===== src/rtl/mux_nx1_rr_pkg.sv =====
// Shared definitions for the N-to-1 registered mux:
// mode encodings and the per-channel bus slice helper.
package mux_nx1_rr_pkg;

   localparam logic MODE_FIXED = 1'b0;
   localparam logic MODE_RR    = 1'b1;

   // Low bit of channel idx inside a packed N*width bus.
   function automatic int chan_lo(input int idx,
                                  input int width);
      return idx * width;
   endfunction

endpackage


===== src/rtl/rr_arbiter.sv =====
// Combinational round-robin arbiter: lowest set req bit at or above ptr, wrapping.
// Ports: req[N], ptr[SW] in; grant[N] one-hot or zero, grant_idx[SW] out.
module rr_arbiter #(
   parameter int N  = 4,
   parameter int SW = $clog2(N)
) (
   input  logic [N-1:0]  req,
   input  logic [SW-1:0] ptr,
   output logic [N-1:0]  grant,
   output logic [SW-1:0] grant_idx
);

   logic [2*N-1:0] dbl;
   logic [2*N-1:0] mask;
   logic [2*N-1:0] hit;

   // Two copies of req: the upper copy supplies the wrapped
   // channels once everything below ptr has been masked off.
   assign dbl  = {req, req};
   assign mask = {2*N{1'b1}} << ptr;
   assign hit  = dbl & mask;

   // Scan from the top down so the lowest hit wins.
   always_comb begin
      grant     = '0;
      grant_idx = '0;
      for (int i = 2*N-1; i >= 0; i--) begin
         if (hit[i]) begin
            grant          = '0;
            grant[i % N]   = 1'b1;
            grant_idx      = SW'(i % N);
         end
      end
   end

endmodule


===== src/rtl/mux_nx1_rr.sv =====
// N-to-1 registered mux, fixed-select or round-robin, valid/ready on all sides.
// Ports: clk, rst (async high); in_data/in_valid/in_ready[N]; mode, sel; out_data/out_src/out_valid/out_ready.
module mux_nx1_rr
   import mux_nx1_rr_pkg::*;
#(
   parameter int WIDTH = 32,
   parameter int N     = 4,
   parameter int SW    = $clog2(N)
) (
   input  logic             clk,
   input  logic             rst,
   input  logic [N*WIDTH-1:0] in_data,
   input  logic [N-1:0]     in_valid,
   output logic [N-1:0]     in_ready,
   input  logic             mode,
   input  logic [SW-1:0]    sel,
   output logic [WIDTH-1:0] out_data,
   output logic [SW-1:0]    out_src,
   output logic             out_valid,
   input  logic             out_ready
);

   logic [N-1:0]     fix_grant;
   logic [N-1:0]     rr_grant;
   logic [N-1:0]     grant;
   logic [SW-1:0]    rr_idx;
   logic [SW-1:0]    gidx;
   logic [SW-1:0]    ptr;
   logic [SW-1:0]    next_ptr;
   logic [WIDTH-1:0] sel_data;
   logic             can_load;
   logic             in_xfer;

   // Out-of-range sel matches no channel, so nothing is granted.
   always_comb begin
      fix_grant = '0;
      for (int i = 0; i < N; i++) begin
         if (sel == SW'(i)) begin
            fix_grant[i] = in_valid[i];
         end
      end
   end

   rr_arbiter #(
      .N  (N),
      .SW (SW)
   ) u_arb (
      .req       (in_valid),
      .ptr       (ptr),
      .grant     (rr_grant),
      .grant_idx (rr_idx)
   );

   always_comb begin
      grant = '0;
      gidx  = '0;
      unique case (mode)
         MODE_FIXED: begin
            grant = fix_grant;
            gidx  = sel;
         end
         MODE_RR: begin
            grant = rr_grant;
            gidx  = rr_idx;
         end
      endcase
   end

   // out_ready reaches in_ready combinationally so a full
   // register can drain and reload on the same edge.
   assign can_load = ~out_valid | out_ready;
   assign in_ready = grant & {N{can_load}};
   assign in_xfer  = |(in_valid & in_ready);

   always_comb begin
      sel_data = '0;
      for (int i = 0; i < N; i++) begin
         if (gidx == SW'(i)) begin
            sel_data = in_data[chan_lo(i, WIDTH) +: WIDTH];
         end
      end
   end

   // Explicit wrap since N need not be a power of two.
   assign next_ptr = (gidx == SW'(N-1)) ? '0
                                        : gidx + SW'(1);

   always_ff @(posedge clk or posedge rst) begin
      if (rst) begin
         out_valid <= 1'b0;
         out_data  <= '0;
         out_src   <= '0;
         ptr       <= '0;
      end else begin
         if (in_xfer) begin
            out_valid <= 1'b1;
            out_data  <= sel_data;
            out_src   <= gidx;
            if (mode == MODE_RR) begin
               ptr <= next_ptr;
            end
         end else if (out_ready) begin
            out_valid <= 1'b0;
         end
      end
   end

endmodule

===== config.mk =====
export PLATFORM = asap7
export DESIGN_NAME = mux_nx1_rr
export DESIGN_NICKNAME = d
export VERILOG_FILES = /design/src/rtl/mux_nx1_rr_pkg.sv /design/src/rtl/rr_arbiter.sv /design/src/rtl/mux_nx1_rr.sv
export SDC_FILE = /design/constraint.sdc
export NUM_CORES = 1
export LEC_CHECK = 0
export BUFFER_PORTS_ARGS = -buffer_cell BUFx2_ASAP7_75t_R
export CORE_MARGIN = 1.2
export CORE_UTILIZATION = 45
export CORNER = BC
export CTS_BUF_LIST = BUFx4_ASAP7_75t_R BUFx8_ASAP7_75t_R
export CTS_CLUSTER_DIAMETER = 20
export CTS_CLUSTER_SIZE = 20
export DETAILED_ROUTE_END_ITERATION = 12
export PLACE_DENSITY = 0.88
export SYNTH_ARGS = -nofsm -noshare
export SYNTH_HDL_FRONTEND = slang
export SYNTH_SLANG_ARGS = --single-unit

===== constraint.sdc =====
# times in ps, capacitances in fF
create_clock -name clk -period 210 [get_ports clk]
set_input_delay 10.5 -clock clk [delete_from_list [all_inputs] [get_ports clk]]
set_output_delay 10.5 -clock clk [all_outputs]
set_load 3 [all_outputs]

==> results, run 1 <==
- The flow ran to the end, but the final reports show violations.
- The final reports fail on setup timing.
- After synthesis the netlist holds a flip-flop and latch count of 37.
- The count of max-cap constraint violations is 0.
- The post-synthesis xor/xnor area fraction is 0.332%.
- The endpoint class of the critical path is a flip-flop.
- The final layout contains 824 nets.
- After synthesis, the share of flip-flops with an asynchronous set or reset is 100%.
- Setup repair after global routing could not meet its margin everywhere.
- Among all flip-flop cells after synthesis, the most frequent one is DFFASRHQNx1_ASAP7_75t_R.
- The via count of the first global-routing pass was 4807.
- The die area is 163 um^2.
- The clock arrives with 2.26 ps of skew.
- Entering global routing, the biggest net connects 27 pins.
- The maximum buffer depth of the clock tree is 2.
- For this design the ratio of total power to cell area is 29400 nW/um^2.
- The adder-cell area share of the yosys netlist is 0%.
- Of the cells placed in the final design, the portion with a size suffix greater than 1 is 50.7%.
- Summed over all failing endpoints, the final setup total negative slack is -250 ps.
- The worst path in the final design needs a cycle of 221 ps, including I/O delays and setup.
- Of the total synthesized cell area, the portion taken by AND, OR, NAND and NOR gates is 15.5%.
- The number of placement rows is 37.
- The half-perimeter wire length after detailed placement is 1.11 mm.
- TritonCTS built the clock tree.
- STA classifies the critical path startpoint as a flip-flop.
- Pin placement for this block handled 177 I/O pins.
- A synthesized cell averages 0.115 um^2.
- For this design, the sink count on the clock tree is 37.
- The count of final hold-check violations is 0.
- The per-cell via count in the routed design is 6.34.
- By area the synthesized netlist is led by DFFASRHQNx1_ASAP7_75t_R 29%, OA21x2_ASAP7_75t_R 14%, NAND2x1_ASAP7_75t_R 13%.
- The required time of the critical path is 238 ps.
- Summed over its instances, the top area cell type makes up 29.0% of the synthesized netlist area.
- In the synthesized netlist, the cells that appear most often are 105 x INVx1_ASAP7_75t_R, 69 x NAND2x1_ASAP7_75t_R, 65 x OA21x2_ASAP7_75t_R.
- The area of the core region is 103 um^2.
- The routed length per instance is 1.88 um.
- Before antenna repair, the detailed router went through 4 iterations.
- Summed over all cells, the static leakage comes to 34.9 nW.
- Of the available clock period, the critical path in the final layout requires 105%.
- Summing the areas of all compound-gate instances in the mapped netlist gives 39.1% of the synthesized area.
- INVx1_ASAP7_75t_R is the most common cell in the netlist.
- The number of clock buffers added by TritonCTS is 5.
- The number of I/O port buffers is 176.
- The cell count after synthesis is 420.
- Of all nets on the critical path, the largest fanout is 18.
- The initial cell density of the core is 46.9%.
- The number of distinct library cells after synthesis is 31.
- The worst hold slack after final layout is 0.192 ps.
- The remaining antenna violation count after routing is 0.
- Across every metal layer, demand over resource in global routing totals 10.4%.
- The tightest min-delay check is of the in2reg type.
- The number of vias in the routed layout is 4822.
- The routed wire length is 1.43 mm.
- The H-tree was split into 2 levels.
- The largest family of logic cells by synthesized area is compound AO/OA/AOI/OAI gates.
- The DRC violations left is 0.
- The largest voltage drop on the vdd net is 0.0124 V.
- Sequential elements use 29.0% of the synthesized area.
- The area growth from synthesis to layout is 45.3%.
- The maximum clock frequency is 4.53 GHz.
- For this run, the number of Yosys warnings is 1.
- After the first detailed-routing iteration, the DRC count stood at 95.
- Global routing finished with a remaining overflow of 0.
- The final max-slew violation count is 0.
- The combined area of all synthesized cells is 48.3 um^2.
- The worst setup path is of the reg2reg kind.
- The count of endpoints failing setup in the final report is 34.
- The worst-case headroom to the max-slew limit is 67.0%.
- The number of antenna diodes is 0.
- The overall die width is 12.8 um.
- The post-CTS clock slew at the launch and capture registers of the worst setup and hold paths is 17 ps.
- The latest clock arrival within the worst-skew pair is 41 ps.
- The worst path setup slack after routing is -10.8 ps.
- CTS placed an instance of BUFx4_ASAP7_75t_R at the clock tree root.
- The height of the die is 12.8 um.
- The final estimated routing congestion in global placement is 0.543.
- The global-route wire length before repair is 2.22 mm.
- The largest total area in the synthesized netlist belongs to DFFASRHQNx1_ASAP7_75t_R.
- At the pin with the least slew margin, the transition time is 106 ps.
- The data arrival time of the worst path is 249 ps.
[cell usage in the layout, fill, tap and decap left out]
cell type,instances
AND2x2_ASAP7_75t_R,4
AND2x4_ASAP7_75t_R,1
AND3x1_ASAP7_75t_R,1
AND5x1_ASAP7_75t_R,2
AND5x2_ASAP7_75t_R,1
AO211x2_ASAP7_75t_R,2
AO21x1_ASAP7_75t_R,6
AO21x2_ASAP7_75t_R,1
AO221x1_ASAP7_75t_R,34
AO22x1_ASAP7_75t_R,1
AO31x2_ASAP7_75t_R,1
AO32x2_ASAP7_75t_R,1
AOI211x1_ASAP7_75t_R,2
AOI21x1_ASAP7_75t_R,4
AOI221x1_ASAP7_75t_R,2
BUFx10_ASAP7_75t_R,1
BUFx2_ASAP7_75t_R,224
BUFx3_ASAP7_75t_R,18
BUFx4_ASAP7_75t_R,5
BUFx6f_ASAP7_75t_R,14
BUFx8_ASAP7_75t_R,1
DFFASRHQNx1_ASAP7_75t_R,37
INVx1_ASAP7_75t_R,105
INVx2_ASAP7_75t_R,1
INVx4_ASAP7_75t_R,1
NAND2x1_ASAP7_75t_R,69
NAND3x1_ASAP7_75t_R,1
NOR2x1_ASAP7_75t_R,2
OA211x2_ASAP7_75t_R,3
OA21x2_ASAP7_75t_R,65
OA22x2_ASAP7_75t_R,1
OAI21x1_ASAP7_75t_R,34
OR2x2_ASAP7_75t_R,2
OR3x1_ASAP7_75t_R,1
TIEHIx1_ASAP7_75t_R,37
XNOR2x2_ASAP7_75t_R,1
[metrics by stage]
step	power [W]	utilization, %	setup WS (ps)	area, um^2	instances
after floorplan	0.00152	-	-10.7	50.1	456
after global placement	0.00182	63.2	0.926	65.1	698
after detailed placement	0.00184	63.2	-3.94	65.1	698
after CTS	0.00205	67.9	-6.62	69.9	758
after global routing	0.00213	68.1	-14.2	70.1	760
final	0.00206	68.1	-10.8	70.1	760
[critical path: stages, from the launching register on]
cell                     delay [ps]
DFFASRHQNx1_ASAP7_75t_R          44
BUFx6f_ASAP7_75t_R               18
AO21x1_ASAP7_75t_R               18
AOI21x1_ASAP7_75t_R              12
AO32x2_ASAP7_75t_R               29
AOI211x1_ASAP7_75t_R             22
BUFx6f_ASAP7_75t_R               22
AO221x1_ASAP7_75t_R              28
OAI21x1_ASAP7_75t_R               6
[registers in the layout, indices dropped and copies added (netlist names)]
name,count
out_src,2
ptr,2
out_valid,1
out_data,32
[per-layer routing]
metal | global-route usage [%] | wire length (um) | up-vias
M1 | - | - | 1865
M2 | 21.5 | 453 | 2446
M3 | 21.1 | 674 | 400
M4 | 3.02 | 179 | 111
M5 | 5.23 | 119 | 0
M6 | 0 | 0 | 0
M7 | 0 | 0 | -
[final timing paths]
check	depth (start not counted)	from	to	slack, ps
worst max register to register	8	ptr[0]$_DFFE_PP0P_	out_data[1]$_DFFE_PP0P_	-11
worst min register to register	1	out_data[5]$_DFFE_PP0P_	out_data[5]$_DFFE_PP0P_	38
max in group asynchronous	4	rst	ptr[1]$_DFFE_PP0P_	149
worst max-delay path	8	ptr[0]$_DFFE_PP0P_	out_data[1]$_DFFE_PP0P_	-11
worst min-delay path	4	in_data[106]	out_data[10]$_DFFE_PP0P_	0.2
min in group asynchronous	3	rst	out_data[27]$_DFFE_PP0P_	0.9
[kinds of logic after synthesis]
kind of cell	count (synthesis)
and+or+nand+nor	84
AOI/OAI and AO/OA	157
buffers and inverters	140
DFF	37
xor gates and xnor gates	1
other	1
[layout make-up]
type,instances,area (um^2)
clock buffers,6,0.685
repair buffers,257,20.1
inverters,106,4.65
fillers,524,32.9
clock inverters,1,0.0875
tie cells,37,1.62
flip-flops and latches,37,14.0
multi-input cells,242,26.8
well taps,74,2.16
[where the power goes]
part	leakage [nW]	switching, W	internal (W)
Sequential	4.31	0.000104	0.000466
Clock	0.598	0.0000912	0.0000815
Combinational	30.0	0.000688	0.000630
[repair_timing]
action / in CTS / in global routing
endpoints found under the setup margin: 33 / 37
hold endpoints to repair: 47 / 0
pin swaps: 3 / 3
setup buffers: 4 / 2
gates resized for setup: 3 / 1
hold buffers: 49 / 0
Note: power is estimated with default switching activity, not from simulation.
==> run 2, diff against run 1 <==
--- a/config.mk
+++ b/config.mk
@@ -5,15 +5,17 @@
 export SDC_FILE = /design/constraint.sdc
 export NUM_CORES = 1
 export LEC_CHECK = 0
+export ABC_AREA = 1
 export BUFFER_PORTS_ARGS = -buffer_cell BUFx2_ASAP7_75t_R
 export CORE_MARGIN = 1.2
-export CORE_UTILIZATION = 45
+export CORE_UTILIZATION = 47
 export CORNER = BC
 export CTS_BUF_LIST = BUFx4_ASAP7_75t_R BUFx8_ASAP7_75t_R
 export CTS_CLUSTER_DIAMETER = 20
 export CTS_CLUSTER_SIZE = 20
 export DETAILED_ROUTE_END_ITERATION = 12
-export PLACE_DENSITY = 0.88
+export PLACE_DENSITY = 0.89
+export SKIP_LAST_GASP = 1
 export SYNTH_ARGS = -nofsm -noshare
 export SYNTH_HDL_FRONTEND = slang
 export SYNTH_SLANG_ARGS = --single-unit
==> run 2 against run 1 <==
Compared with the run above:
- the flow still finishes with violations (setup timing)
- cell count is 22% higher
- die area is 7.2% higher
- global-route usage is 2.6 points higher
- critical path type unchanged
- critical endpoint is now out_data[5]$_DFFE_PP0P_
- highest routed layer unchanged
==> results, run 2 <==
- The run finished, with violations left.
- The final reports fail on setup timing.
- The switching portion of total power is 48.5% (+5.6 points).
- The maximum clock frequency was 4.39 GHz (-3.0%).
- The total congestion overflow is 0 (unchanged).
- The count of clock tree sinks is 37 (unchanged).
- The number of warnings printed during yosys synthesis is 1 (unchanged).
- Compared with the post-synthesis result, the final layout area differs by 56.2%.
- The maximum fanout along the worst path is 10 (-8).
- The number of cells on the worst reg-to-reg path is 11 (+3).
- TritonCTS built the clock tree.
- The M3 global-route usage is 29.5% (+8.5 points).
- The type of the worst setup path is reg2reg.
- The post-CTS clock slew at the launch and capture registers of the worst setup and hold paths is 20 ps (+3 ps).
- The async set or reset register ratio after synthesis is 100% (unchanged).
- The number of top-level design ports is 177 (unchanged).
- The required time of the critical path was 250 ps (+11 ps).
- Setup repair after global routing could not meet its margin everywhere.
- In the layout the commonest cells are 301 x BUFx2_ASAP7_75t_R, 94 x INVx1_ASAP7_75t_R, 90 x OAI21x1_ASAP7_75t_R, 53 x NAND2x1_ASAP7_75t_R, 40 x NOR2x1_ASAP7_75t_R.
- The post-placement cell area came to 74.3 um^2 (+14%).
- The area of the core region came to 113 um^2 (+9.8%).
- The count of final hold-check violations was 0 (unchanged).
- The mean instance size in the synthesized netlist came to 0.117 um^2 (+1.4%).
- The final estimated routing congestion in global placement came to 0.574 (+5.7%).
- The number of flip-flops in the largest register was 32 (unchanged).
- The overall die width is 13.2 um (+3.6%).
- The total internal power is 0.00120 W (+2.1%).
- The violation count after the first detailed-route iteration is 83 (-13%).
- The slew at the pin closest to its max-slew limit is 92.8 ps (-12.9 ps).
- The remaining antenna violation count after routing is 0 (unchanged).
- The net switching power is 0.00113 W (+28%).
- The largest family of logic cells by synthesized area is simple AND/OR/NAND/NOR gates.
- The sequential fraction of the synthesis area was 25.5% (-3.5 points).
- CTS placed an instance of BUFx4_ASAP7_75t_R at the clock tree root.
- The worst clock skew is 3.28 ps (+1.03 ps).
- The number of distinct library cells after synthesis is 24 (-23%).
- The worst path setup slack after routing came to -17.6 ps (-6.75 ps).
- The register with the most flip-flops is out_data.
- The worst hold slack after final layout came to 1.83 ps (+1.64 ps).
- The setup slack after placement was -13.5 ps (-9.58 ps).
- The routed wire length was 1.90 mm (+33%).
- The hold-critical path endpoint is out_data[31]$_DFFE_PP0P_.
- The worst register-to-register path ends at out_data[5]$_DFFE_PP0P_.
- In the synthesized netlist the dominant register cell turns out to be DFFASRHQNx1_ASAP7_75t_R.
- The latest clock arrival within the worst-skew pair is 43 ps (+2 ps).
- M3 is the most crowded layer.
- The area fraction in compound gates after synthesis is 28.5% (-11 points).
- The half-perimeter wire length after detailed placement is 1.30 mm (+17%).
- The maximum buffer depth of the clock tree came to 2 (unchanged).
- The largest registers in the layout are out_data: 32 flops, out_src: 2 flops, ptr: 2 flops.
- The largest voltage drop on the vdd net is 0.0123 V (-0.51%).
- The relative contribution of sequential cells to total power is 21.2% (-6.5 points).
- The synthesized flop and latch total is 37 (unchanged).
- The combinational share of power is 70.8% (+6.9 points).
- The number of placement rows is 39 (+5.4%).
- The height of the die is 13.2 um (+3.6%).
- The portion of synthesized cell area occupied by the leading cell type came to 25.5% (-3.5 points).
- The global routing usage on M4 is 2.87% (-0.16 points).
- Yosys instantiated no cell more often than INVx1_ASAP7_75t_R.
- By count the netlist is led by 95 x INVx1_ASAP7_75t_R, 90 x OAI21x1_ASAP7_75t_R, 68 x NAND2x1_ASAP7_75t_R.
- The startpoint identified for the worst hold timing path is in_data[63].
- The per-cell via count in the routed design is 6.32 (-0.42%).
- The static power due to leakage is 47.5 nW (+36%).
- The routed length per instance is 2.06 um (+9.5%).
- The total global-route track usage was 13.0% (+2.6 points).
- The worst hold path cell count is 5 (+1).
- The count of endpoints failing setup in the final report is 41 (+21%).
- The post-route non-filler standard cell count was 925 (+22%).
- The detailed-routing iteration count for the pre-antenna-repair pass is 4 (unchanged).
- The cell type with the largest total area after synthesis is DFFASRHQNx1_ASAP7_75t_R.
- The final standard cell area without fillers is 85.8 um^2 (+22%).
- The die area is 175 um^2 (+7.2%).
- The cell count after synthesis is 471 (+12%).
- The power per cell area came to 27200 nW/um^2 (-7.5%).
- The post-synthesis xor/xnor area fraction was 0% (-0.33 points).
- The global-route wire length before repair is 2.92 mm (+31%).
- The count of max-cap constraint violations is 0 (unchanged).
- The register-to-register setup slack came to -18 ps (-7 ps).
- The number of inserted filler cells in the final layout came to 475 (-9.4%).
- The worst-case headroom to the max-slew limit came to 71.0% (+4.0 points).
- The largest net degree at the start of global routing is 38 (+41%).
- The basic-gate share of the synthesized area counting and, or, nand and nor cells came to 32.4% (+17 points).
- The sum of negative setup slack was -582 ps (-333 ps).
- The fraction of layout instances using a drive strength above 1 is 49.8% (-0.91 points).
- The number of nets in the final layout is 984 (+19%).
- The total clock buffers created by CTS is 5 (unchanged).
- The data arrival time of the worst path is 267 ps (+18 ps).
- The DRC violations left is 0 (unchanged).
- The min-delay analysis places its worst path in the category in2reg.
- The via count of the first global-routing pass is 5859 (+22%).
- The part of the power in the clock network was 8.0% (-0.4 points).
- STA classifies the critical path startpoint as a flip-flop.
- STA classifies the critical path endpoint as a flip-flop.
- In this run the critical register-to-register path is launched from ptr[1]$_DFFE_PP0P_.
- The number of vias in the routed layout came to 5844 (+21%).
- The library cell used most frequently in the layout, excluding fill and tap cells, is BUFx2_ASAP7_75t_R.
- The final max-slew violation count came to 0 (unchanged).
- The initial cell density of the core is 48.6% (+1.7 points).
- Ranked by total cell area, the synthesized netlist is headed by DFFASRHQNx1_ASAP7_75t_R 26%, OAI21x1_ASAP7_75t_R 19%, NAND2x1_ASAP7_75t_R 11%.
- The M2 track demand over resource in global routing is 23.9% (+2.4 points).
- The number of I/O port buffers is 176 (unchanged).
- The final cycle utilization of the critical path was 108% (+3.2 points).
- The number of antenna diodes came to 0 (unchanged).
- The combined area of all synthesized cells is 54.9 um^2 (+14%).
- The adder-cell area share of the yosys netlist is 0% (unchanged).
- The total instance count after detailed placement is 781 (+12%).
- The depth of the CTS H-tree was 2 (unchanged).
- The post-route minimum period was 228 ps (+6.76 ps).
-- run 2: changes by cell type after synthesis, moves of 28 or more --
cell / previous run / this run
NOR2x1_ASAP7_75t_R: 2 / 41
NAND3x1_ASAP7_75t_R: 1 / 29
OAI21x1_ASAP7_75t_R: 34 / 90
OA21x2_ASAP7_75t_R: 65 / 9
AO221x1_ASAP7_75t_R: 34 / 0
-- run 2: per-stage QoR --
stage                     utilization, %  power [W]
final                               75.9    0.00233
after global routing                75.9    0.00240
after CTS                           75.8    0.00231
after detailed placement            65.7    0.00203
after global placement              65.7    0.00201
after floorplan                        -    0.00167
-- run 2: how the worst max path moves through the flow --
stage                             startpoint                       end  slack (ps)  cells past startpoint
after floorplan           ptr[1]$_DFFE_PP0P_  out_data[26]$_DFFE_PP0P_         -13                     11
after global placement    ptr[1]$_DFFE_PP0P_   out_data[3]$_DFFE_PP0P_          -7                     11
after detailed placement  ptr[1]$_DFFE_PP0P_   out_data[3]$_DFFE_PP0P_         -14                     11
after CTS                 ptr[1]$_DFFE_PP0P_  out_data[25]$_DFFE_PP0P_         -13                     10
after global routing      ptr[1]$_DFFE_PP0P_   out_data[5]$_DFFE_PP0P_         -22                     11
final                     ptr[1]$_DFFE_PP0P_   out_data[5]$_DFFE_PP0P_         -18                     11
-- run 2: area by class of cell --
cell class	count	area (um^2)	share of cell area [%]
well taps	78	2.27	2.65
tie cells	37	1.62	1.89
flip-flops and latches	37	14.0	16.3
inverters	97	4.33	5.05
clock buffers	6	0.685	0.798
clock inverters	2	0.160	0.187
repair buffers	360	28.4	33.1
multi-input cells	308	34.4	40.0
-- run 2: repair_timing --
action / in CTS / in global routing
setup buffers: 6 / 0
pin swaps: 14 / 2
hold endpoints to repair: 70 / 0
gates resized for setup: 16 / 1
endpoints found under the setup margin: 41 / 41
hold buffers: 129 / 0
cloned: 1 / 0
-- run 2: routing by layer --
metal / wire length [um] / vias to the layer above
M7: 0 / -
M6: 0 / 0
M5: 150 / 0
M4: 186 / 128
M3: 1020 / 461
M2: 546 / 3075
M1: - / 2180
-- run 2: cell families (layout without fill, tap and decap cells) --
group,after synthesis,in the layout
DFF,37,37
buffers and inverters,125,465
and+or+nand+nor,174,174
AOI/OAI and AO/OA,134,134
other,1,37
-- run 2: critical path: stages (launching register included) --
cell                     delay [ps]
DFFASRHQNx1_ASAP7_75t_R          45
BUFx6f_ASAP7_75t_R               18
OAI21x1_ASAP7_75t_R              18
NAND2x2_ASAP7_75t_R              12
BUFx3_ASAP7_75t_R                16
OAI21x1_ASAP7_75t_R               9
AOI21x1_ASAP7_75t_R              11
AOI21x1_ASAP7_75t_R              18
NOR2x2_ASAP7_75t_R               23
BUFx6f_ASAP7_75t_R               25
NAND2x1_ASAP7_75t_R              14
OAI21x1_ASAP7_75t_R               9
-- run 2: power groups by stage --
stage | logic [W] | registers, W | clock network, W
final | 0.00165 | 0.000495 | 0.000186
after global routing | 0.00171 | 0.000500 | 0.000192
after CTS | 0.00163 | 0.000493 | 0.000185
after detailed placement | 0.00153 | 0.000500 | 0
after global placement | 0.00151 | 0.000498 | 0
after floorplan | 0.00118 | 0.000495 | 0
==> run 3, diff against run 2 <==
--- a/config.mk
+++ b/config.mk
@@ -7,13 +7,13 @@
 export LEC_CHECK = 0
 export ABC_AREA = 1
 export BUFFER_PORTS_ARGS = -buffer_cell BUFx2_ASAP7_75t_R
-export CORE_MARGIN = 1.2
 export CORE_UTILIZATION = 47
 export CORNER = BC
 export CTS_BUF_LIST = BUFx4_ASAP7_75t_R BUFx8_ASAP7_75t_R
 export CTS_CLUSTER_DIAMETER = 20
 export CTS_CLUSTER_SIZE = 20
 export DETAILED_ROUTE_END_ITERATION = 12
+export HOLD_SLACK_MARGIN = 6.0
 export PLACE_DENSITY = 0.89
 export SKIP_LAST_GASP = 1
 export SYNTH_ARGS = -nofsm -noshare
==> run 3 against run 2 <==
Compared with the run above:
- the run still ends with setup timing unresolved
- combinational power is 4% higher
- clock power hardly changed
- sequential power hardly changed
- worst setup slack worse by 2.1 ps
- global-route usage is 1.0 points higher
- maximum frequency is 0.93% lower
- via count is 9.5% higher
- count of clock-buffer cells in the layout stayed put
- critical path depth stayed put
- sequential share of layout area is 1.1 points lower
- critical path type unchanged
- total power is 2.9% higher
==> results, run 3 (same netlist as run 2, synthesis figures left out) <==
- The run finished, with violations left.
- The final reports fail on setup timing.
- The depth of the CTS H-tree is 2 (unchanged).
- The latest clock arrival within the worst-skew pair came to 43 ps (about the same).
- The global-route wire length before repair is 2.95 mm (+1.2%).
- Leaving out fill and tap cells, the most frequent cell in the layout is BUFx2_ASAP7_75t_R.
- The maximum clock frequency is 4.35 GHz (-0.93%).
- The detailed-routing iteration count for the pre-antenna-repair pass was 4 (unchanged).
- The die area is 164 um^2 (-6.0%).
- The setup slack after placement is -13.2 ps (+0.298 ps).
- The final max-slew violation count is 0 (unchanged).
- The critical path's top delay family is buffers and inverters.
- The total congestion overflow is 0 (unchanged).
- The count of clock tree sinks is 37 (unchanged).
- The post-route minimum period is 230 ps (+2.14 ps).
- The total stage count of the critical path is 11 (unchanged).
- The count of endpoints failing setup in the final report is 41 (unchanged).
- The number of buffer and inverter stages on the critical path was 4 (+1).
- More flip-flops sit in one register than any other, and that register is out_data.
- The startpoint identified for the worst hold timing path is in_data[26].
- The path type of the worst min-delay path is in2reg.
- The number of cells on the worst reg-to-reg path is 11 (unchanged).
- The final cycle utilization of the critical path is 109% (+1.0 points).
- The number of antenna diodes is 0 (unchanged).
- The largest registers in the layout are out_data: 32 flops, out_src: 2 flops, ptr: 2 flops.
- The fraction of layout instances using a drive strength above 1 is 54.2% (+4.4 points).
- The largest voltage drop on the vdd net is 0.0124 V (+0.79%).
- The worst clock skew was 3.30 ps (+0.0179 ps).
- The routed wire length is 2.10 mm (+10%).
- The maximum fanout along the worst path is 13 (+3).
- The synthesis-to-finish area growth is 67.3%.
- The number of I/O port buffers came to 176 (unchanged).
- The sum of negative setup slack was -483 ps (+99.0 ps).
- The type of element launching the critical path is a flip-flop.
- The number of top-level design ports came to 177 (unchanged).
- The setup path with the least slack is of type reg2reg.
- The cell sitting at the root of the clock tree is a BUFx4_ASAP7_75t_R.
- The number of flip-flops in the largest register is 32 (unchanged).
- Walking the worst path, the cells encountered are BUFx3, NAND2x1, OAI21x1, BUFx3, OAI21x1, BUFx6f, NAND2x1, BUFx6f, OR2x2, OAI21x1, OAI21x1.
- The worst path setup slack after routing is -19.7 ps (-2.14 ps).
- The initial cell density of the core is 48.6% (unchanged).
- The half-perimeter wire length after detailed placement came to 1.25 mm (-4.0%).
- The height of the die is 12.8 um (-3.0%).
- The timing startpoint of the critical path is ptr[1]$_DFFE_PP0P_.
- The maximum buffer depth of the clock tree is 2 (unchanged).
- The number of nets in the final layout is 1061 (+7.8%).
- The number of placement rows is 39 (unchanged).
- The power per cell area is 26100 nW/um^2 (-3.8%).
- The maximum cell stage delay along the critical path is 41 ps (-4 ps).
- The worst-case headroom to the max-slew limit came to 69.2% (-1.8 points).
- The via count of the first global-routing pass is 6243 (+6.6%).
- The total global-route track usage is 14.0% (+1.0 points).
- The worst hold path cell count came to 6 (+1).
- TritonCTS built the clock tree.
- The data arrival time of the worst path is 259 ps (-8 ps).
- The total clock buffers created by CTS is 5 (unchanged).
- The post-CTS clock slew at the launch and capture registers of the worst setup and hold paths came to 20 ps (about the same).
- The count of final hold-check violations came to 0 (unchanged).
- The cell type with the highest occurrence count on the critical path is OAI21x1_ASAP7_75t_R.
- The number of vias in the routed layout is 6397 (+9.5%).
- The slowest stage of the critical path is the DFFASRHQNx1_ASAP7_75t_R cell.
- The startpoint of the worst-slack reg-to-reg timing path is ptr[1]$_DFFE_PP0P_.
- The remaining antenna violation count after routing is 0 (unchanged).
- STA classifies the critical path endpoint as a flip-flop.
- The count of max-cap constraint violations came to 0 (unchanged).
- The routed length per instance was 2.09 um (+1.8%).
- The required time of the critical path is 239 ps (-10 ps).
- The per-cell via count in the routed design was 6.38 (+1.1%).
- The DRC violations left is 0 (unchanged).
- The slew at the pin closest to its max-slew limit is 98.4 ps (+5.64 ps).
- The overall die width came to 12.8 um (-3.0%).
- The area of the core region came to 113 um^2 (unchanged).
- The top cell types in the final layout, fill and taps aside, are 372 x BUFx2_ASAP7_75t_R, 94 x INVx1_ASAP7_75t_R, 90 x OAI21x1_ASAP7_75t_R, 53 x NAND2x1_ASAP7_75t_R, 39 x BUFx3_ASAP7_75t_R.
- The violation count after the first detailed-route iteration is 65 (-22%).
- Setup repair after global routing could not meet its margin everywhere.
- The final estimated routing congestion in global placement is 0.536 (-6.5%).
- The largest net degree at the start of global routing is 38 (unchanged).
- The static power due to leakage is 51.4 nW (+8.2%).
==> run 3: worst paths after layout <==
path | slack [ps] | end
setup / recovery | -20 | out_data[18]$_DFFE_PP0P_
hold / removal | 6 | out_data[26]$_DFFE_PP0P_
setup reg to reg | -20 | out_data[18]$_DFFE_PP0P_
hold reg to reg | 41 | out_src[0]$_DFFE_PP0P_
max in group asynchronous | 168 | out_data[8]$_DFFE_PP0P_
min in group asynchronous | 14 | out_data[22]$_DFFE_PP0P_
==> run 3: area by class of cell <==
type	instances	area (um^2)
tap	78	2.27
clock buffer	6	0.685
fill	453	21.3
multi-input combinational	308	34.5
sequential	37	14.0
tie	37	1.62
inverter	97	4.33
clock inverter	2	0.160
timing repair buffer	437	34.3
==> run 3: timing repair <==
| item | CTS | global route |
|---|---|---|
| hold buffers | 160 | 40 |
| endpoints found under the hold margin | 71 | 32 |
| setup buffers | 3 | 2 |
| pin swaps | 12 | 8 |
| resized for setup | 18 | 9 |
| endpoints found under the setup margin | 40 | 41 |
| cloned | 1 | 3 |
==> run 3: report_power, final <==
part | internal, W | switching [W] | leakage, nW
combinational | 0.000711 | 0.00101 | 46.5
sequential | 0.000446 | 0.0000493 | 4.23
clock | 0.0000840 | 0.000103 | 0.647
==> run 3: per-layer routing <==
metal  global-route usage (%)  vias up  share of wire [%]  wire (um)
M7                          0        -                  0          0
M6                          0        0                  0          0
M5                       6.90        0                7.6        159
M4                       3.35      150                 12        244
M3                       31.7      620                 54       1130
M2                       26.0     3293                 27        566
M1                          -     2334                  -          -
==> run 3: worst reg2reg max path: cells and delay by family, from the launching register on <==
kind | cells | stage delay (ps)
compound gates | 4 | 50
simple gates | 3 | 49
flops | 1 | 41
buf+inv | 4 | 75
==> run 3: per-stage QoR <==
stage	power [W]	util, %	instances	cell area [um^2]	hold slack [ps]
2_1_floorplan	0.00167	-	507	57.8	17.5
3_3_place_gp	0.00202	66.0	785	74.7	30.6
3_5_place_dp	0.00204	66.0	785	74.7	31.0
4_1_cts	0.00232	78.0	957	88.3	-6.86
5_1_grt	0.00247	81.2	1002	91.9	6.98
6_report	0.00240	81.2	1002	91.9	6.01
